## src/rtl/maxpool_pkg.sv

```systemverilog
// Shared defaults, FSM state type and counter-width helper for the 3x3 max-pool
// window generator.
package maxpool_pkg;

    localparam int DATA_WIDTH_DEF = 32;

    typedef enum logic [0:0] {
        FILL   = 1'b0,
        STREAM = 1'b1
    } state_e;

    function automatic int cnt_width(input int n);
        return (n > 1) ? $clog2(n) : 1;
    endfunction

endpackage

```

## src/rtl/maxpool_line_buffer.sv

```systemverilog
// One image row of storage, addressed by column: the old word at an address is
// visible combinationally while the new word is written on the same edge.
module maxpool_line_buffer
    import maxpool_pkg::*;
#(
    parameter int DEPTH      = 8,
    parameter int DATA_WIDTH = DATA_WIDTH_DEF,
    localparam int AW        = cnt_width(DEPTH)
) (
    input  logic                  clk,
    input  logic                  we_i,
    input  logic [AW-1:0]         addr_i,
    input  logic [DATA_WIDTH-1:0] wr_data_i,
    output logic [DATA_WIDTH-1:0] rd_data_o
);

    logic [DATA_WIDTH-1:0] mem_q [0:DEPTH-1];

    assign rd_data_o = mem_q[addr_i];

    // Contents are deliberately unreset: every word is rewritten before it is consumed.
    always_ff @(posedge clk) begin
        if (we_i) begin
            mem_q[addr_i] <= wr_data_i;
        end
    end

endmodule

```

## src/rtl/maxpool_window_3x3.sv

```systemverilog
// Raster-to-3x3-window stage feeding the max-pool comparator tree.
// Define MAXPOOL_STRIDE2_EN to emit only windows whose newest pixel has even row and col.
module maxpool_window_3x3
    import maxpool_pkg::*;
#(
    parameter int IMG_WIDTH  = 8,
    parameter int IMG_HEIGHT = 8,
    parameter int DATA_WIDTH = DATA_WIDTH_DEF
) (
    input  logic                  clk,
    input  logic                  rst,
    input  logic [DATA_WIDTH-1:0] Data_In,
    input  logic                  Valid_In,
    output logic [DATA_WIDTH-1:0] Data_Out0,
    output logic [DATA_WIDTH-1:0] Data_Out1,
    output logic [DATA_WIDTH-1:0] Data_Out2,
    output logic [DATA_WIDTH-1:0] Data_Out3,
    output logic [DATA_WIDTH-1:0] Data_Out4,
    output logic [DATA_WIDTH-1:0] Data_Out5,
    output logic [DATA_WIDTH-1:0] Data_Out6,
    output logic [DATA_WIDTH-1:0] Data_Out7,
    output logic [DATA_WIDTH-1:0] Data_Out8,
    output logic                  Valid_Out,
    output logic                  Frame_Done
);

    localparam int CW = cnt_width(IMG_WIDTH);
    localparam int RW = cnt_width(IMG_HEIGHT);

    localparam logic [CW-1:0] COL_LAST = CW'(IMG_WIDTH - 1);
    localparam logic [CW-1:0] COL_TWO  = CW'(2);
    localparam logic [RW-1:0] ROW_LAST = RW'(IMG_HEIGHT - 1);
    localparam logic [RW-1:0] ROW_ONE  = RW'(1);

`ifdef MAXPOOL_STRIDE2_EN
    localparam logic [CW-1:0] DONE_COL = CW'(((IMG_WIDTH - 1) / 2) * 2);
    localparam logic [RW-1:0] DONE_ROW = RW'(((IMG_HEIGHT - 1) / 2) * 2);
`else
    localparam logic [CW-1:0] DONE_COL = COL_LAST;
    localparam logic [RW-1:0] DONE_ROW = ROW_LAST;
`endif

    logic [CW-1:0]         col_q, col_d;
    logic [RW-1:0]         row_q, row_d;
    state_e                state_q, state_d;
    logic [DATA_WIDTH-1:0] win_q [0:8];
    logic [DATA_WIDTH-1:0] win_d [0:8];
    logic                  valid_q, valid_d;
    logic                  done_q, done_d;
    logic [DATA_WIDTH-1:0] rd_a_s, rd_b_s;
    logic                  col_wrap_s, row_wrap_s, stride_ok_s, emit_s;

    // A holds the previous row; B receives A's displaced word and so holds the row before that.
    maxpool_line_buffer #(.DEPTH(IMG_WIDTH), .DATA_WIDTH(DATA_WIDTH)) u_row_a (
        .clk       (clk),
        .we_i      (Valid_In & ~rst),
        .addr_i    (col_q),
        .wr_data_i (Data_In),
        .rd_data_o (rd_a_s)
    );

    maxpool_line_buffer #(.DEPTH(IMG_WIDTH), .DATA_WIDTH(DATA_WIDTH)) u_row_b (
        .clk       (clk),
        .we_i      (Valid_In & ~rst),
        .addr_i    (col_q),
        .wr_data_i (rd_a_s),
        .rd_data_o (rd_b_s)
    );

    assign col_wrap_s = (col_q == COL_LAST);
    assign row_wrap_s = (row_q == ROW_LAST);

`ifdef MAXPOOL_STRIDE2_EN
    assign stride_ok_s = ~col_q[0] & ~row_q[0];
`else
    assign stride_ok_s = 1'b1;
`endif

    assign emit_s = Valid_In && (state_q == STREAM) && (col_q >= COL_TWO) && stride_ok_s;

    // Raster position and FILL/STREAM phase, advanced per accepted pixel.
    always_comb begin
        col_d   = col_q;
        row_d   = row_q;
        state_d = state_q;
        if (Valid_In) begin
            if (col_wrap_s) begin
                col_d = '0;
                if (row_wrap_s) begin
                    row_d = '0;
                end else begin
                    row_d = row_q + RW'(1);
                end
            end else begin
                col_d = col_q + CW'(1);
            end
            case (state_q)
                FILL: begin
                    if (col_wrap_s && (row_q == ROW_ONE)) begin
                        state_d = STREAM;
                    end else begin
                        state_d = FILL;
                    end
                end
                STREAM: begin
                    if (col_wrap_s && row_wrap_s) begin
                        state_d = FILL;
                    end else begin
                        state_d = STREAM;
                    end
                end
                default: state_d = FILL;
            endcase
        end else begin
            state_d = state_q;
        end
    end

    // Window shifts left; new right column is {two rows up, one row up, incoming pixel}.
    always_comb begin
        for (int k = 0; k < 9; k++) begin
            win_d[k] = win_q[k];
        end
        if (Valid_In) begin
            win_d[0] = win_q[1];
            win_d[1] = win_q[2];
            win_d[2] = rd_b_s;
            win_d[3] = win_q[4];
            win_d[4] = win_q[5];
            win_d[5] = rd_a_s;
            win_d[6] = win_q[7];
            win_d[7] = win_q[8];
            win_d[8] = Data_In;
        end else begin
            win_d[8] = win_q[8];
        end
        valid_d = emit_s;
        done_d  = emit_s && (col_q == DONE_COL) && (row_q == DONE_ROW);
    end

    // State registers; reset also discards any partial frame.
    always_ff @(posedge clk) begin
        if (rst) begin
            col_q   <= '0;
            row_q   <= '0;
            state_q <= FILL;
            valid_q <= 1'b0;
            done_q  <= 1'b0;
            for (int k = 0; k < 9; k++) begin
                win_q[k] <= '0;
            end
        end else begin
            col_q   <= col_d;
            row_q   <= row_d;
            state_q <= state_d;
            valid_q <= valid_d;
            done_q  <= done_d;
            for (int k = 0; k < 9; k++) begin
                win_q[k] <= win_d[k];
            end
        end
    end

    assign Data_Out0  = win_q[0];
    assign Data_Out1  = win_q[1];
    assign Data_Out2  = win_q[2];
    assign Data_Out3  = win_q[3];
    assign Data_Out4  = win_q[4];
    assign Data_Out5  = win_q[5];
    assign Data_Out6  = win_q[6];
    assign Data_Out7  = win_q[7];
    assign Data_Out8  = win_q[8];
    assign Valid_Out  = valid_q;
    assign Frame_Done = done_q;

endmodule

```

## config.mk

```make
export PLATFORM = ihp-sg13g2
export DESIGN_NAME = maxpool_window_3x3
export DESIGN_NICKNAME = d
export VERILOG_FILES = /design/src/rtl/maxpool_pkg.sv /design/src/rtl/maxpool_line_buffer.sv /design/src/rtl/maxpool_window_3x3.sv
export SDC_FILE = /design/constraint.sdc
export NUM_CORES = 1
export LEC_CHECK = 0
export BUFFER_PORTS_ARGS = -buffer_cell sg13g2_buf_1
export CORE_MARGIN = 24
export CORE_UTILIZATION = 60
export DETAILED_ROUTE_END_ITERATION = 8
export GPL_ROUTABILITY_DRIVEN = 0
export PLACE_DENSITY = 0.91
export RECOVER_POWER = 50
export SLEW_MARGIN = 20
export SYNTH_ARGS = -nofsm -noshare
export SYNTH_HDL_FRONTEND = slang
export SYNTH_SLANG_ARGS = --single-unit
```

## constraint.sdc

```tcl
create_clock -name clk -period 3.4 [get_ports clk]
set_input_delay 0.51 -clock clk [delete_from_list [all_inputs] [get_ports clk]]
set_output_delay 0.51 -clock clk [all_outputs]
set_load 0.02 [all_outputs]
```

* After elaboration in Yosys (flattened, before gate mapping) *
Memory sizes are Yosys's and may differ from the RTL's. A register that Yosys moved wholly into a read port is not among the register bits.
Index checks and enable logic that the tools add are counted.

word-level totals
  bits in registers = 9
  bits in writable memories = 800
  bits of input ports = 35
  output and inout port bits = 290
  logic and storage cells = 58
  memories kept = 3

operators by class
  add/sub/neg operators = 2
  $lt $le $gt $ge = 1
  equal/unequal tests = 3
  multiplexer cells = 25
  bitwise logic cells = 12
  reduce and logical (&&, ||, !) cells = 7

memories
  memory         depth  width  read ports  clocked after memory_dff  write ports  line                       text
  win_q          9      32     9           0                         9            maxpool_window_3x3.sv:46   logic [DATA_WIDTH-1:0] win_q [0:8];
  u_row_a.mem_q  8      32     1           1                         1            maxpool_line_buffer.sv:17  logic [DATA_WIDTH-1:0] mem_q [0:DEPTH-1];
  u_row_b.mem_q  8      32     1           1                         1            maxpool_line_buffer.sv:17

operators by type and width
  operator                                                           count
  two-way mux 32 bit                                                 10
  two-way mux 256 bit                                                1
  two-way mux 3 bit                                                  6
  OR 1 bit                                                           9
  two-way mux 1 bit                                                  7
  adder 3 x 1 -> 3 bit, second input constant                        2
  == test 3 bit, second input constant                               2
  logical AND 1 bit                                                  6
  == test 3 x 1 -> 1 bit, second input constant                      1
  greater-or-equal comparator 3 x 2 -> 1 bit, second input constant  1
  inverter 1 bit                                                     2
  case mux 1 bit (2 select lines)                                    1
  AND reduction 2 bit                                                1
  AND 1 bit                                                          1

* Logic depth before layout (Yosys ltp) *
Gate-level depths: netlist of the first run.

  depth in word-level cells = 4
  depth in mapped cells = 8
  gate-level depth less buffers = 4

* Modules after synthesis *
Synthesis of the first run repeated with hierarchy kept, for this count alone.

unflattened totals
  cells, all modules = 2,836
  area, all modules = 66,569.4 um2

modules (own cells, without submodules)
  module                         instances  cells an instance  area each (um2)  sequential area each (um2)
  maxpool_window_3x3             1          1,294              23,298.7         14,549.7
  maxpool_line_buffer (u_row_a)  1          771                21,670.7         12,541.1
  maxpool_line_buffer (u_row_b)  1          771                21,599.9         12,541.1

* Worst setup path after synthesis of the first run *
No wires, ideal clock.

  kind = input to register
  start = in rst
  end = mem u_row_a.mem_q[4][29] (netlist name)
  setup time = 0.118 ns
  arrival time = 1.222 ns
  data required time = 3.282 ns
  path slack = 2.060 ns
  stages on the path = 8
  buffers on the path = 5
  cells stage by stage = buf_2 buf_8 nor3_2 nand3_1 buf_4 buf_8 buf_8 mux2_1

between the ends
  word-level cells in the longest chain between the ends = 4

RTL lines
  element                                  line                       text
  start: declaration                       maxpool_window_3x3.sv:11   input logic rst,
  inverter 1 bit                           maxpool_window_3x3.sv:56   .we_i (Valid_In & ~rst),
  AND 1 bit                                maxpool_window_3x3.sv:56
  two-way mux 1 bit                        maxpool_line_buffer.sv:23  if (we_i) begin
  two-way mux 1 bit (implied by the code)  maxpool_line_buffer.sv:24  mem_q[addr_i] <= wr_data_i;
  end: declaration                         maxpool_line_buffer.sv:17

Every way passes these cells.

* Worst setup path in the final report of the first run *
  start = in rst
  end = mem u_row_a.mem_q[6][21] (netlist name)

The elaborated chain is that of the path after synthesis.

==> run metrics, run 1 <==
Std-Cell Rows=87; Hold Path Stages=2; Core Box Area=110000 um^2; Synth Flop Type=dfrbpq_1; pre-CTS WS=1.09 ns; largest net degree at the start of global routing=17; DRT Pass-1 Iters=5; Rel. slew slack=0.689; max-fanout violation count=1; status=finished with violations; upper clock frequency limit=0.461 GHz; fin nets=4734; CP Cell Sequence=buf_1 -> buf_1 -> nor2_1 -> nand4_1 -> buf_2 -> buf_1 -> mux2_1; worst r2r path cells=9; Synth Register Bits=812; I/O pin total=325; HPWL after detailed placement=106 mm; worst hold slack=0.282 ns; hold path start=u_row_b.mem_q[4][21]; final worst slack=1.23 ns; CTS resizes=0; wire length on Metal3=69.0 mm; WL final=172 mm; post-DR vias/cell=6.77; Die Y=381 um; peak supply drop=0.00448 V; Crit path required time=3.63 ns; Final Critical Period=2.17 ns; failing checks=fanout limit; vias=31900; Final Hold Fails=0; worst min path class=reg -> reg; Least-Margin Pin Slew=0.779 ns; hold_buf cts=0; PortBufs=324; top cells by area, synth=dfrbpq_1 (60%), o21ai_1 (7.7%), mux2_1 (7.3%); Clock Latency Late Sink=0.36 ns; unrepaired setup endpoints after global routing=no; Tapcell Cnt=0; ratio of cells with drive above 1 in the final layout=0.0295; post-synth top area cell=dfrbpq_1; maximum fanout along the worst path=8; Worst Path Arrival=2.40 ns; Post-synth top cells=dfrbpq_1 (812), o21ai_1 (564), nand2_1 (486); Cell Area, Placed=74500 um^2; Critical Path Sink Type=flop; First DRT Iteration DRCs=3260; GRT Total Usage=0.150; Worst Skew=0.0112 ns; fill count=3761; Worst setup SP type=input pin; setup TNS=0 ns; total power=26.6 mW; design area=80300 um^2; Starting Density=0.608; Seq/Total Area, Yosys=0.597; CTS tree=built; RR Endpoint=u_row_b.mem_q[2][19]; area grow syn2layout=20.6%; Setup Buffers After CTS=0; Max Slew Vio Count=0; synthesized cell area=66600 um^2; Critical-path top delay cell=nand4_1; Crit Path Class=in -> reg; Metal2 WL=83.4 mm; root buf cell=buf_16; post-DR wirelength/cell=36.6 um; antenna violations before repair=0; cell count after synthesis=3330; Residual DRC=0; final setup fails=0; ANT cells=0; P_leak=2510 nW; Synth cell types=27; top cell type's share of synthesized area=0.597; first-pass GRT wire length=250 mm; total gr overflow=0; clock slew at reported path FFs=0.03 ns; Most common cell on crit path=buf_1; Die Area=145000 um^2; Avg Inst Size Synth=20.0 um^2; Yosys Warn Count=2; vias in the first global route=30200; P per Cell Area=331 nW/um^2; Tcrit/Tclk final=0.638; Register-to-Register Setup Slack=1.26 ns; clk sinks=812; CTS HTree Levels=4; Hold EP=u_row_b.mem_q[4][21]; Clock Path Buffers=3; max-cap viol count=0; Worst path max stage delay=0.67 ns; count leader, synth=dfrbpq_1; die width=381 um; Post-DRT Antenna Nets=0; DR WL Metal4=19.5 mm; CTS Buf Count=119
## worst max-delay path, delay by kind of cell
kind	cells	cell delay (ns)
simple gates	2	0.81
buf+inv	4	0.87
mux	1	0.19
## sequential cells by signal, indices dropped and copies added, names as in the netlist, named ones only
name and cells:
Frame_Done 1, Valid_Out 1, col_q 3, row_q 3, state_q 1, u_row_a.mem_q 256, u_row_b.mem_q 256, win_q 288
## per-layer routing
layer / vias up / share of wire / GRT usage
Metal5: - / 0.0021 / 0.000212
Metal4: 44 / 0.11 / 0.0222
Metal3: 2512 / 0.40 / 0.209
Metal2: 15400 / 0.48 / 0.388
Metal1: 14000 / - / -
## worst max-delay path by stage
stage	start	cells past startpoint	slack, ns	to
floorplan	rst	8	2.06	u_row_a.mem_q[4][29]
global placement	rst	7	1.13	u_row_a.mem_q[6][26]
detailed placement	rst	7	1.09	u_row_a.mem_q[6][26]
CTS	flop	9	1.29	u_row_b.mem_q[2][19]
global route	flop	9	1.14	u_row_b.mem_q[0][9]
finish	rst	7	1.23	u_row_a.mem_q[6][21]
## power by group
part           internal, mW  switching (mW)
combinational          1.10            1.76
clock                  5.50            2.97
sequential             14.6           0.605
## cell type report
class,instances,area (um^2),share of cell area
Sequential cell,812,39800,0.495
Clock buffer,129,5850,0.0729
Timing Repair Buffer,765,5570,0.0693
Tie cell,812,5890,0.0734
Inverter,1,5.44,0.0000678
Multi-Input combinational cell,2188,23200,0.289
Clock inverter,1,10.9,0.000136
## kinds of logic (layout without fill, tap and decap cells)
| group | count (synthesis) | count (layout) | share of synthesized area |
|---|---|---|---|
| AND/OR/NAND/NOR | 999 | 999 | 0.123 |
| XOR/XNOR | 6 | 6 | 0.00131 |
| other | 1 | 812 | 0.000109 |
| flip-flops | 812 | 812 | 0.597 |
| AO/OA/AOI/OAI | 854 | 854 | 0.116 |
| multiplexers | 329 | 329 | 0.108 |
| buffers and inverters | 329 | 896 | 0.0542 |
## cells in the final DEF (no fill, tap or decap)
cell type  Yosys  layout
and4_1         1       1
inv_4          0       1
inv_1          0       1
a21oi_1      290     290
or4_1          3       3
tiehi          1     812
xnor2_1        2       2
mux2_1       268     268
o21ai_1      564     564
or2_1          2       2
nor2b_1        1       1
nor3_1         1       2
nand4_1        4       4
buf_16         0     129
dfrbpq_1     812     812
nor2_1        21      23
nand2b_1     470     470
mux4_1        61      61
buf_2         95       8
nand2_1      486     487
nand3_1        5       5
buf_1        118     757
xor2_1         4       4
nor2b_2        1       1
## through the flow
step / utilization / instances
detailed placement: 0.680 / 4578
floorplan: - / 4141
global placement: 0.680 / 4578
global route: 0.733 / 4708
finish: 0.733 / 4708
CTS: 0.733 / 4708
Power figures use the tool's default switching activity.
==> run 2, diff against run 1 <==
--- a/config.mk
+++ b/config.mk
@@ -7,10 +7,10 @@
 export LEC_CHECK = 0
 export BUFFER_PORTS_ARGS = -buffer_cell sg13g2_buf_1
 export CORE_MARGIN = 24
-export CORE_UTILIZATION = 60
+export CORE_UTILIZATION = 53
 export DETAILED_ROUTE_END_ITERATION = 8
 export GPL_ROUTABILITY_DRIVEN = 0
-export PLACE_DENSITY = 0.91
+export PLACE_DENSITY = 0.86
 export RECOVER_POWER = 50
 export SLEW_MARGIN = 20
 export SYNTH_ARGS = -nofsm -noshare
==> constraint.sdc (replaced) <==
create_clock -name clk -period 1.7 [get_ports clk]
set_input_delay 0.255 -clock clk [delete_from_list [all_inputs] [get_ports clk]]
set_output_delay 0.255 -clock clk [all_outputs]
set_load 0.02 [all_outputs]
==> run metrics, run 2 (synthesis results as in run 1) <==
status=finished with violations; failing checks=fanout limit; Starting Density=0.535; Critical Path Sink Type=flop; Std-Cell Rows=93; post-DR wirelength/cell=30.6 um; Clock Latency Late Sink=0.35 ns; area grow syn2layout=21.9%; clk sinks=812; ANT cells=0; Rel. slew slack=0.874; max-fanout violation count=1; most frequent cells in the layout=dfrbpq_1 (812), tiehi (812), buf_1 (720); peak supply drop=0.0240 V; antenna violations before repair=0; HPWL after detailed placement=107 mm; max-cap viol count=0; Worst Path Arrival=1.81 ns; Int Power=42.7 mW; combinational share of power=0.106; Post-DRT Antenna Nets=0; Crit Path Class=reg -> reg; I/O pin total=325; worst hold slack=0.100 ns; Residual DRC=0; Flop pwr share=0.578; Max Slew Vio Count=0; Die Y=403 um; WL final=146 mm; ratio of cells with drive above 1 in the final layout=0.0489; area of the multi-input gates=23200 um^2; fill count=5334; post-DR vias/cell=6.05; Die Area=162000 um^2; CTS HTree Levels=4; hold path start=Data_In[17]; worst min path class=in -> reg; Cell Area, Placed=75400 um^2; total gr overflow=0; register area=39800 um^2; Hold Path Stages=3; RR Endpoint=u_row_a.mem_q[6][21]; first-pass GRT wire length=216 mm; maximum fanout along the worst path=8; vias in the first global route=28200; final setup fails=0; PortBufs=324; P per Cell Area=647 nW/um^2; max reg flops=288; Core Box Area=125000 um^2; total power=52.6 mW; CTS tree=built; largest net degree at the start of global routing=17; Tapcell Cnt=0; worst reg2reg startpoint=col_q[0]; Crit path required time=1.92 ns; Worst Skew=0.0112 ns; Least-Margin Pin Slew=0.316 ns; unrepaired setup endpoints after global routing=no; Largest Register=win_q; hold_buf cts=0; design area=81200 um^2; upper clock frequency limit=0.632 GHz; biggest regs=win_q (288), u_row_a.mem_q (256), u_row_b.mem_q (256); Clk pwr share=0.317; worst r2r path cells=7; P_sw=9.92 mW; fin nets=4787; die width=403 um; switch share=0.189; Clock Path Buffers=3; DRT Pass-1 Iters=5; P_leak=3320 nW; First DRT Iteration DRCs=2067; Tcrit/Tclk final=0.931; GRT Total Usage=0.113; setup TNS=0 ns; Final Critical Period=1.58 ns; Register-to-Register Setup Slack=0.12 ns; Final Hold Fails=0; vias=28800; Worst setup SP type=flop; root buf cell=buf_16; clock slew at reported path FFs=0.03 ns; CTS Buf Count=119; Hold EP=win_q[0][273]
[run 2: power by group through the flow]
stage / combinational, mW / sequential, mW / clock, mW
floorplan: 3.63 / 30.3 / 0
global placement: 5.16 / 30.4 / 0
detailed placement: 5.36 / 30.5 / 0
CTS: 5.50 / 30.4 / 16.6
global route: 6.06 / 30.5 / 17.3
finish: 5.56 / 30.4 / 16.6
[run 2: how the worst max path moves through the flow]
stage	startpoint	to	slack, ns	cells past startpoint
after CTS	col_q[1]	u_row_a.mem_q[4][21]	0.09	6
after detailed placement	Valid_In	u_row_b.mem_q[2][27]	-0.22	8
final	col_q[0]	u_row_a.mem_q[6][21]	0.12	7
after global routing	col_q[0]	u_row_b.mem_q[6][22]	0.04	7
after global placement	Valid_In	u_row_b.mem_q[2][27]	-0.16	8
after floorplan	rst	u_row_a.mem_q[4][29]	0.61	8
[run 2: area by class of cell]
| type | instances | area share |
|---|---|---|
| clock buffers | 129 | 0.0721 |
| clock inverters | 1 | 0.000134 |
| inverters | 1 | 0.0000894 |
| multi-input cells | 2188 | 0.286 |
| flip-flops and latches | 812 | 0.490 |
| tie cells | 812 | 0.0726 |
| repair buffers | 818 | 0.0795 |
[run 2: stage by stage]
step	std cells	worst slack, ns	util
2_1_floorplan	4141	0.615	-
3_3_place_gp	4628	-0.162	0.605
3_5_place_dp	4628	-0.219	0.605
4_1_cts	4759	0.0901	0.653
5_1_grt	4761	0.0384	0.652
6_report	4761	0.118	0.652
[run 2: worst max-delay path, cell delays in order (launching register included)]
cell      delay (ns)
dfrbpq_1        0.18
buf_1           0.19
nor2_1          0.10
nand4_1         0.09
buf_1           0.25
buf_4           0.23
buf_2           0.19
mux2_1          0.21
[run 2: per-layer routing]
| metal | part of all wire | routed length (um) | track usage |
|---|---|---|---|
| Metal2 | 0.52 | 76100 | 0.291 |
| Metal3 | 0.42 | 61300 | 0.170 |
| Metal4 | 0.055 | 8070 | 0.00534 |
| Metal5 | 0.00058 | 85 | 0 |
[run 2: repair_timing]
item / in CTS / in global routing
gates resized for setup: 0 / 1
setup buffers: 1 / 2
cloned: 0 / 0
setup endpoints to repair: 2 / 17
pin swaps: 1 / 1
endpoints found under the hold margin: 0 / 0
